$ cat config.mk
export PLATFORM = ihp-sg13g2
export DESIGN_NAME = ps2_kbd_fifo
export DESIGN_NICKNAME = d
export VERILOG_FILES = /design/src/rtl/ps2_kbd_fifo.sv
export SDC_FILE = /design/constraint.sdc
export NUM_CORES = 1
export LEC_CHECK = 0
export ABC_AREA = 0
export BUFFER_PORTS_ARGS = -buffer_cell sg13g2_buf_4
export CAP_MARGIN = 20
export CORE_AREA = 18 18 177 219
export CTS_CLUSTER_DIAMETER = 50
export CTS_CLUSTER_SIZE = 7
export DETAILED_ROUTE_END_ITERATION = 8
export DIE_AREA = 0 0 195 237
export MAX_ROUTING_LAYER = Metal4
export PLACE_DENSITY = 0.69
export SKIP_LAST_GASP = 1
export SYNTH_ARGS = -nofsm -noshare
export SYNTH_HDL_FRONTEND = slang
export SYNTH_SLANG_ARGS = --single-unit
$ cat constraint.sdc
create_clock -name clk -period 1.5 [get_ports clk]
set_input_delay 0.15 -clock clk [delete_from_list [all_inputs] [get_ports clk]]
set_output_delay 0.15 -clock clk [all_outputs]
set_load 0.005 [all_outputs]
$ cat src/rtl/ps2_kbd_fifo.sv
// PS/2 device-to-host receiver with odd-parity check, stall timeout,
// optional E0/F0 prefix folding and a show-ahead FIFO read via nextdata_n.
module ps2_kbd_fifo #(
    parameter int DEPTH   = 8,
    parameter int MODE    = 1,
    parameter int TIMEOUT = 20000
) (
    input  logic                   clk,
    input  logic                   rst,
    input  logic                   ps2_clk,
    input  logic                   ps2_data,
    input  logic                   nextdata_n,
    output logic [7:0]             data,
    output logic                   extended,
    output logic                   released,
    output logic                   ready,
    output logic                   overflow,
    output logic                   frame_err,
    output logic [$clog2(DEPTH):0] count
);
    localparam int AW = $clog2(DEPTH);
    localparam int TW = $clog2(TIMEOUT + 1);

    logic [2:0]    r_ck_sync;
    logic [1:0]    r_dt_sync;
    logic [3:0]    r_bitcnt;
    logic [9:0]    r_shift;
    logic [TW-1:0] r_idle;
    logic          r_frm_vld;
    logic [7:0]    r_frm_byte;
    logic          r_err;
    logic          r_ext_pend;
    logic          r_brk_pend;
    logic          r_push;
    logic [9:0]    r_push_ent;
    logic [9:0]    r_mem [DEPTH];
    logic [AW:0]   r_wr_ptr;
    logic [AW:0]   r_rd_ptr;
    logic [9:0]    r_last;
    logic          r_nx_prev;
    logic          r_ovf;

    logic          w_fall;
    logic          w_bit;
    logic          w_frm_ok;
    logic [AW:0]   w_count;
    logic          w_empty;
    logic          w_full;
    logic          w_pop;
    logic          w_wr;

    // Index 0 is the first stage of each synchroniser chain.
    always_ff @(posedge clk) begin
        if (rst) begin
            r_ck_sync <= 3'b111;
            r_dt_sync <= 2'b11;
        end else begin
            r_ck_sync <= {r_ck_sync[1:0], ps2_clk};
            r_dt_sync <= {r_dt_sync[0], ps2_data};
        end
    end

    assign w_fall   = !r_ck_sync[1] && r_ck_sync[2];
    assign w_bit    = r_dt_sync[1];
    // r_shift holds start in [0], data in [8:1], parity in [9].
    assign w_frm_ok = !r_shift[0] && w_bit && (^r_shift[9:1]);

    always_ff @(posedge clk) begin
        if (rst) begin
            r_bitcnt   <= '0;
            r_shift    <= '0;
            r_idle     <= '0;
            r_frm_vld  <= 1'b0;
            r_frm_byte <= '0;
            r_err      <= 1'b0;
        end else begin
            r_frm_vld <= 1'b0;
            if (w_fall) begin
                r_idle <= '0;
                if (r_bitcnt == 4'd10) begin
                    r_bitcnt   <= '0;
                    r_frm_vld  <= w_frm_ok;
                    r_frm_byte <= r_shift[8:1];
                    if (!w_frm_ok) r_err <= 1'b1;
                end else begin
                    r_bitcnt <= r_bitcnt + 4'd1;
                    r_shift  <= {w_bit, r_shift[9:1]};
                end
            end else if (r_bitcnt != 4'd0) begin
                if (r_idle == TW'(TIMEOUT - 1)) begin
                    r_bitcnt <= '0;
                    r_idle   <= '0;
                end else begin
                    r_idle <= r_idle + 1'b1;
                end
            end else begin
                r_idle <= '0;
            end
        end
    end

    // Prefix bytes only arm flags; the next ordinary byte carries them.
    always_ff @(posedge clk) begin
        if (rst) begin
            r_push     <= 1'b0;
            r_push_ent <= '0;
            r_ext_pend <= 1'b0;
            r_brk_pend <= 1'b0;
        end else begin
            r_push <= 1'b0;
            if (r_frm_vld) begin
                if (MODE == 1 && r_frm_byte == 8'hE0) begin
                    r_ext_pend <= 1'b1;
                end else if (MODE == 1 && r_frm_byte == 8'hF0) begin
                    r_brk_pend <= 1'b1;
                end else begin
                    r_push     <= 1'b1;
                    r_push_ent <= {r_ext_pend, r_brk_pend, r_frm_byte};
                    r_ext_pend <= 1'b0;
                    r_brk_pend <= 1'b0;
                end
            end
        end
    end

    assign w_count = r_wr_ptr - r_rd_ptr;
    assign w_empty = (w_count == '0);
    assign w_full  = (w_count == (AW+1)'(DEPTH));
    assign w_pop   = r_nx_prev && !nextdata_n && !w_empty;
    assign w_wr    = r_push && (!w_full || w_pop);

    always_ff @(posedge clk) begin
        if (w_wr) r_mem[r_wr_ptr[AW-1:0]] <= r_push_ent;
    end

    always_ff @(posedge clk) begin
        if (rst) begin
            r_wr_ptr  <= '0;
            r_rd_ptr  <= '0;
            r_last    <= '0;
            r_nx_prev <= 1'b1;
            r_ovf     <= 1'b0;
        end else begin
            r_nx_prev <= nextdata_n;
            if (w_wr) r_wr_ptr <= r_wr_ptr + 1'b1;
            if (w_pop) begin
                r_rd_ptr <= r_rd_ptr + 1'b1;
                r_last   <= r_mem[r_rd_ptr[AW-1:0]];
                r_ovf    <= 1'b0;
            end else if (r_push && !w_wr) begin
                r_ovf <= 1'b1;
            end
        end
    end

    // An empty FIFO keeps presenting the entry popped last.
    assign {extended, released, data} =
        w_empty ? r_last : r_mem[r_rd_ptr[AW-1:0]];
    assign ready     = !w_empty;
    assign overflow  = r_ovf;
    assign frame_err = r_err;
    assign count     = w_count;

endmodule

==> impl_metrics.yaml, run 1 <==
run_status:
  status: "finished, violations left"
  failed_checks: "fanout limit, setup timing"
cts:
  clock_sinks: 160
  htreeDepth: 5
  cts_root_buffer: "buf_8"
  clockBufferDepth: 3
  clk_pin_slew_ns: 0.03
  numCtsBuffers: 49
  cts_tree: "done"
  clk_latency_ns: 0.37
drt:
  routed-wl-metal3_um: 8490
  drc: 0
  wl_per_cell_um: 23.72
  postRouteAntennaNets: 0
  viasPerCell: 5.520
  firstDrtPassIters: 4
  drt-total-wl_um: 20990
  metal4_length_um: 236
  routedLengthmetal2_um: 12260
  route.vias.total: 4885
  first_iter_violations: 225
placed_design:
  dp_hpwl_um: 14970
  place_inst: 820
  gp_congestion: 0.5719
  io_buffers: 21
sta:
  worst_pin_slew_ns: 0.3469
  final.min_clock_period_ns: 1.511
  finalHoldViolations: 0
  setup_viol: 9
  fmax_mhz: 661.8
  rsz0062_at_grt: "yes"
  worst_hold_slack_ns: 0.09010
  final.setup.worst_slack_ns: -0.01097
  slew_headroom_pct: 86.17
  drv_fanout: 1
  drv_slew: 0
  min_period_over_period_pct: 100.7
  skew_ns: 0.006211
cells_and_area:
  area_growth_pct: 22.97
  nNetsFinal: 892
  layout.filler_cells: 1617
  layout_common_cells: "tiehi (160), dfrbpq_1 (152), mux2_1 (97)"
  finalNonFillerCells: 885
  diodes: 0
  utilization_pct: 55.12
  final_common_cell: "tiehi"
  drive_gt1_share_pct: 13.67
power_and_ir_drop:
  powerDensity_mw_per_mm2: 611.4
  power.total_uw: 10490
  peakVddDrop_uv: 7496
  leakage_uw: 0.9915
critical_path:
  cp-end-kind: "output port"
  ff2ff_path_depth: 8
  r2r-start: "r_wr_ptr[3]$_SDFFE_PP0P_"
  r2r_end: "r_mem[1][5]$_DFFE_PP_"
  critical_path_class: "reg -> out"
  ff2ff_setup_slack_ns: 0.05
  cp_max_fo: 8
  crit_arrival_ns: 1.36
  setup.worst_path.end: "released"
  start_kind: "flop"
  worstPathRequired_ns: 1.35
global_routing:
  overflow: 0
  grt_max_degree: 17
  grt_pass1_wl_um: 33790
  track_usage_pct: 8.835
  grt_pass1_vias: 5220
  antenna_found_initial: 0
floorplanning:
  dieArea_mm2: 0.04622
  fp.dieW_um: 195
  ios: 22
  initial_core_util_pct: 44.83
  core_mm2: 0.03114
  die_h_um: 237
  core.rowCount: 52
  nWellTaps: 0
synth:
  synth_flop_cell: "dfrbpq_1"
  synth_cells: 629
  synth_seq_cells: 160
  syn-cell-area_mm2: 0.01396
  yosysSeqAreaShare_pct: 56.16
  syn_area_per_cell_um2: 22.19
  ys_warn_count: 1
  synth.distinct_cells: 36
hold_path:
  worst_hold_path_type: "in -> reg"
flow_run:
  cap_violations: 0
[per-layer routing]
layer / part of all wire (%) / track usage (%)
Metal2: 58 / 16.92
Metal3: 40 / 9.305
Metal4: 1.1 / 0.1270
Metal5: 0 / -
[critical path, stage by stage, from the launching register on]
cell and delay (ns):
dfrbpq_2 0.25, buf_8 0.14, mux4_1 0.24, mux2_2 0.16, mux2_1 0.12, buf_4 0.08
[kinds of logic after synthesis]
group,after synthesis,synth area share [%]
flops,160,56.16
compound gates,64,4.186
mux,124,18.98
simple gates,181,11.51
xor+xnor,31,3.224
buf+inv,68,5.889
other cells,1,0.05200
[layout make-up]
type	instances	area, µm²	share of cell area (%)
flip-flops and latches	160	7853	45.76
multi-input cells	400	5323	31.02
clock buffers	49	1504	8.764
repair buffers	100	1228	7.157
tie cells	160	1161	6.766
inverters	16	92.53	0.5392
[metrics by stage]
step	area, µm²	setup slack [ns]	TNS [ns]
floorplan	15110	0.2525	0
global placement	15280	0.1033	0
detailed placement	15280	0.09753	0
CTS	17010	-0.06560	-0.4334
global route	17160	-0.1113	-1.237
finish	17160	-0.01097	-0.04200
[cells in the mapped netlist, drive strengths merged, types with 7 or more instances]
cell type	count	area share, %
a21oi	45	2.9
and2	9	0.60
buf	52	5.2
dfrbpq	160	56
inv	16	0.66
mux2	104	14
mux4	20	5.5
nand2	56	2.9
nand2b	7	0.46
nand3	9	0.59
nand4	7	0.55
nor2	27	1.4
nor2b	13	0.87
nor3	26	1.7
o21ai	18	1.2
or2	8	0.52
xnor2	18	1.9
xor2	13	1.4
[how the worst min path moves through the flow]
stage | slack [ns] | to | from | cells after the start
after global placement | 0.27 | r_push_ent[3]$_SDFFE_PP0P_ | r_push_ent[3]$_SDFFE_PP0P_ | 2
after CTS | 0.08 | frame_err$_SDFFE_PP0P_ | rst | 4
after floorplan | 0.26 | r_ck_sync[0]$_SDFF_PP1_ | ps2_clk | 1
after global routing | 0.1 | frame_err$_SDFFE_PP0P_ | rst | 4
final | 0.09 | frame_err$_SDFFE_PP0P_ | rst | 4
after detailed placement | 0.27 | r_brk_pend$_SDFFE_PP0P_ | r_brk_pend$_SDFFE_PP0P_ | 2
[sequential cells by signal, summed over array words and instances, names as in the netlist, named ones only]
signal	count
r_nx_prev	1
r_push	1
r_brk_pend	1
r_last	10
r_push_ent	10
r_bitcnt	4
r_rd_ptr	4
r_frm_vld	1
r_ext_pend	1
r_dt_sync	2
overflow	1
frame_err	1
r_mem	80
r_frm_byte	8
r_shift	10
r_ck_sync	3
r_idle	15
r_wr_ptr	4
[where the power goes]
| group | total (µW) | switching [µW] | internal, µW |
|---|---|---|---|
| registers | 5790 | 6.25 | 5790 |
| clock network | 4560 | 1400 | 3160 |
| logic | 140 | 97.5 | 42.8 |
[what timing repair did]
action / CTS / global route
pin swaps: 4 / 10
resized for setup: 29 / 16
setup buffers: 8 / 8
hold buffers: 3 / 0
endpoints found under the setup margin: 12 / 19
hold endpoints to repair: 3 / 0
Note: power is estimated with default switching activity, not from simulation.
==> inputs of run 2 (changes only) <==
- clock period: 1.5 -> 1.7 ns (I/O delays scaled with it)
==> run 2 against run 1 <==
The run ends with fanout limit unresolved. Via count shrank 1.2%. Sequential power shrank 12%. Cell area shrank 1.4%. Largest cell class unchanged. Routed wire length grew 0.77%. Total power shrank 12%. Combinational power shrank 11%. Register-to-register slack gained 0.15 ns. Clock skew is essentially flat. Count of clock-buffer cells in the layout is the same. Hold slack gained 0.19 ns.
==> impl_metrics.yaml, run 2 (synthesis gave the netlist of run 1 again) <==
cells_and_area:
  area_growth_pct: 21.19
  fin_area_mm2: 0.01691
  nNetsFinal: 887
  final_common_cell: "tiehi"
  drive_gt1_share_pct: 11.02
  diodes: 0
  layout_common_cells: "tiehi (160), dfrbpq_1 (157), mux2_1 (104)"
  largest_reg_flops: 80
run_status:
  failed_checks: "fanout limit"
  status: "finished, violations left"
hold_path:
  worst_hold_path_type: "reg -> reg"
  holdPathStages: 2
  holdPathEnd: "r_ext_pend$_SDFFE_PP0P_"
  holdCritStartpoint: "r_ext_pend$_SDFFE_PP0P_"
cts:
  clk_latency_ns: 0.37
  htreeDepth: 5
  cts_root_buffer: "buf_8"
  numCtsBuffers: 49
  clock_sinks: 160
  cts_tree: "done"
  clockBufferDepth: 3
  clk_pin_slew_ns: 0.02
placed_design:
  io_buffers: 21
  gp_congestion: 0.5717
  placed_area_mm2: 0.01524
  dp_hpwl_um: 15750
sta:
  rsz0062_at_grt: "no"
  setup_tns_ns: 0
  final.min_clock_period_ns: 1.604
  setup_viol: 0
  drv_slew: 0
  finalHoldViolations: 0
  fmax_mhz: 623.3
  drv_fanout: 1
  min_period_over_period_pct: 94.37
  skew_ns: 0.006038
  slew_headroom_pct: 77.99
  worst_pin_slew_ns: 0.5519
floorplanning:
  die_h_um: 237
  fp.dieW_um: 195
  core.rowCount: 52
  ios: 22
  dieArea_mm2: 0.04622
  nWellTaps: 0
  core_mm2: 0.03114
  initial_core_util_pct: 44.83
power_and_ir_drop:
  leakage_uw: 1.001
  powerDensity_mw_per_mm2: 546.6
  peakVddDrop_uv: 6635
drt:
  viasPerCell: 5.484
  postRouteAntennaNets: 0
  route.vias.total: 4826
  drc: 0
  drt-total-wl_um: 21150
  firstDrtPassIters: 5
  first_iter_violations: 188
  wl_per_cell_um: 24.04
global_routing:
  track_usage_pct: 8.973
  grt_max_degree: 17
  grt_pass1_vias: 5246
  antenna_found_initial: 0
  grt_pass1_wl_um: 34170
  overflow: 0
critical_path:
  crit_path_frequent_cell: "buf_1"
  r2r_end: "r_mem[2][1]$_DFFE_PP_"
  start_kind: "flop"
  cp-end-kind: "output port"
  ff2ff_path_depth: 6
  r2r-start: "r_rd_ptr[2]$_SDFFE_PP0P_"
  crit_arrival_ns: 1.43
  slowest_stage: "dfrbpq_1"
  critical_path.startpoint: "r_rd_ptr[1]$_SDFFE_PP0P_"
  critical_path_class: "reg -> out"
  worstPathRequired_ns: 1.53
  critPathMaxStageDelay_ns: 0.19
  ff2ff_setup_slack_ns: 0.20
  path_cells: "buf_1 > nand2b_1 > a21o_1 > and3_2 > inv_4 > buf_1 > mux2_1 > buf_4"
  cp_max_fo: 7
flow_run:
  cap_violations: 0
## run 2: worst max-delay path: cells and delay by family, from the launching register on
family | cells | cell delay, ns
multiplexers | 1 | 0.18
flip-flops | 1 | 0.19
AO/OA/AOI/OAI | 1 | 0.12
AND/OR/NAND/NOR | 2 | 0.22
buffers and inverters | 4 | 0.37
## run 2: where the power goes
group,switching [µW],internal [µW]
registers,5.69,5100
logic,87.7,37.1
clock network,1220,2790
total,1320,7930
## run 2: layout make-up
type / instances / area, µm²
fill: 1615 / 14220
multi-input combinational: 400 / 5302
sequential: 160 / 7844
inverter: 16 / 92.53
clock buffer: 49 / 1504
tie: 160 / 1161
timing repair buffer: 95 / 1011
## run 2: routing by layer
metal	wire, µm	vias up	global-route usage [%]
Metal1	-	2671	-
Metal2	12390	2126	17.79
Metal3	8452	29	9.092
Metal4	312	0	0
Metal5	0	-	-
## run 2: repair_timing
item	4_1_cts	5_1_grt
setup buffers	2	3
hold endpoints to repair	7	0
endpoints found under the setup margin	10	10
gates resized for setup	7	10
hold buffers	4	0
pin swaps	1	2
## run 2: worst max path at each step
stage                       endpoint  cells after the start
6_report                     data[3]                      8
5_1_grt                      data[3]                      8
4_1_cts                      data[7]                      6
3_5_place_dp   r_mem[2][3]$_DFFE_PP_                      6
3_3_place_gp   r_mem[2][1]$_DFFE_PP_                      6
2_1_floorplan  r_mem[5][0]$_DFFE_PP_                      7
## run 2: stage by stage
stage / total power (µW) / util [%] / instances / setup slack [ns] / hold WS [ns]
3_3_place_gp: 5262 / 48.94 / 822 / 0.2290 / 0.2694
2_1_floorplan: 5238 / - / 788 / 0.4525 / 0.2615
6_report: 9245 / 54.32 / 880 / 0.09569 / 0.2788
3_5_place_dp: 5264 / 48.94 / 822 / 0.1629 / 0.2762
4_1_cts: 9290 / 54.11 / 877 / 0.03091 / 0.2831
5_1_grt: 9483 / 54.32 / 880 / 0.0009934 / 0.2951
==> inputs of run 3 (changes only) <==
- CTS_BUF_LIST: unset -> sg13g2_buf_8
- SKIP_LAST_GASP: 1 -> unset
- clock period: 1.7 -> 1.98 ns (I/O delays scaled with it)
==> run 3 against run 2 <==
The flow still finishes with violations (fanout limit). Critical endpoint is now data[0]. Cell area is 3.6% lower. Critical path depth is 3 lower. Largest cell class unchanged. Via count is 2.4% lower. Largest power group unchanged. Clock skew hardly changed. Clock power is 31% lower.
==> impl_metrics.yaml, run 3 (synthesis gave the netlist of run 1 again) <==
cts:
  hold_buffers: 0
  numCtsBuffers: 49
  clockBufferDepth: 3
  clk_latency_ns: 0.31
  cts_root_buffer: "buf_8"
  clock_sinks: 160
  cts_tree: "done"
  clk_pin_slew_ns: 0.02
  htreeDepth: 5
flow_run:
  cap_violations: 0
floorplanning:
  initial_core_util_pct: 44.83
  core_mm2: 0.03114
  die_h_um: 237
  core.rowCount: 52
  ios: 22
  fp.dieW_um: 195
  nWellTaps: 0
  dieArea_mm2: 0.04622
critical_path:
  r2r-start: "r_rd_ptr[0]$_SDFFE_PP0P_"
  path_cells: "buf_4 > mux4_1 > mux2_1 > mux2_1 > buf_4"
  cp-end-kind: "output port"
  path_buf_inv: 2
  slowest_stage: "dfrbpq_1"
  cp_max_fo: 7
  cp_top_family: "multiplexers"
  worstPathRequired_ns: 1.78
  crit_arrival_ns: 1.62
  start_kind: "flop"
  critical_path_class: "reg -> out"
  critPathMaxStageDelay_ns: 0.39
global_routing:
  track_usage_pct: 8.600
  antenna_found_initial: 0
  grt_pass1_vias: 5139
  grt_pass1_wl_um: 32890
  overflow: 0
  grt_max_degree: 17
sta:
  drv_fanout: 1
  setup_viol: 0
  fmax_mhz: 550.9
  slew_headroom_pct: 70.60
  rsz0062_at_grt: "no"
  setup_tns_ns: 0
  skew_ns: 0.006061
  drv_slew: 0
  worst_pin_slew_ns: 0.7372
  finalHoldViolations: 0
  final.min_clock_period_ns: 1.815
  min_period_over_period_pct: 91.68
drt:
  viasPerCell: 5.445
  first_iter_violations: 187
  postRouteAntennaNets: 0
  wl_per_cell_um: 23.41
  route.vias.total: 4710
  firstDrtPassIters: 4
  drc: 0
  drt-total-wl_um: 20250
hold_path:
  holdCritStartpoint: "rst"
  worst_hold_path_type: "in -> reg"
cells_and_area:
  largest_reg_flops: 80
  nNetsFinal: 872
  layout_common_cells: "dfrbpq_1 (160), tiehi (160), mux2_1 (104)"
  diodes: 0
  area_growth_pct: 16.86
  layout.filler_cells: 1669
  drive_gt1_share_pct: 9.942
  fin_area_mm2: 0.01631
power_and_ir_drop:
  powerDensity_mw_per_mm2: 444.4
  leakage_uw: 1.021
  peakVddDrop_uv: 3523
placed_design:
  io_buffers: 21
  gp_congestion: 0.5712
  dp_hpwl_um: 15190
  placed_area_mm2: 0.01515
run_status:
  failed_checks: "fanout limit"
  status: "finished, violations left"
[run 3: path summary, 6_finish.rpt]
kind,cells after the start,slack [ns],to
hold reg to reg,2,0.28,r_push_ent[9]$_SDFFE_PP0P_
setup reg to reg,7,0.25,r_mem[3][9]$_DFFE_PP_
setup / recovery,5,0.16,data[0]
hold / removal,2,0.06,r_bitcnt[0]$_SDFFE_PP0P_
[run 3: routing by layer]
layer   up-vias  track usage (%)  wire, µm
Metal1     2640                -         -
Metal2     2044            17.02     12220
Metal3       26            8.739      7950
Metal4        0                0        86
Metal5        -                -         0
[run 3: power by group]
part / total (µW) / switching [µW] / internal [µW]
logic: 100 / 73.0 / 27.2
clock network: 2760 / 952 / 1810
registers: 4390 / 4.73 / 4380
total: 7250 / 1030 / 6220
[run 3: per-stage QoR]
step | utilization (%) | power (µW) | hold slack [ns] | instances | setup WS [ns]
floorplan | - | 4497 | 0.2615 | 788 | 0.7325
global placement | 48.67 | 4517 | 0.2703 | 816 | 0.2580
detailed placement | 48.67 | 4518 | 0.2740 | 816 | 0.2529
CTS | 52.38 | 7283 | 0.03885 | 865 | 0.02658
global route | 52.38 | 7442 | 0.03931 | 865 | 0.01294
finish | 52.38 | 7248 | 0.05572 | 865 | 0.1647
[run 3: cell type report]
class	instances	area, µm²	area share (%)
Clock buffer	49	1156	7.086
Timing Repair Buffer	80	772.9	4.739
Sequential cell	160	7838	48.06
Tie cell	160	1161	7.120
Multi-Input combinational cell	400	5289	32.43
Inverter	16	92.53	0.5674
[run 3: what timing repair did]
item                                    in CTS  in global routing
gates resized for setup                      0                  2
endpoints found under the setup margin       0                  8
setup buffers                                0                  0
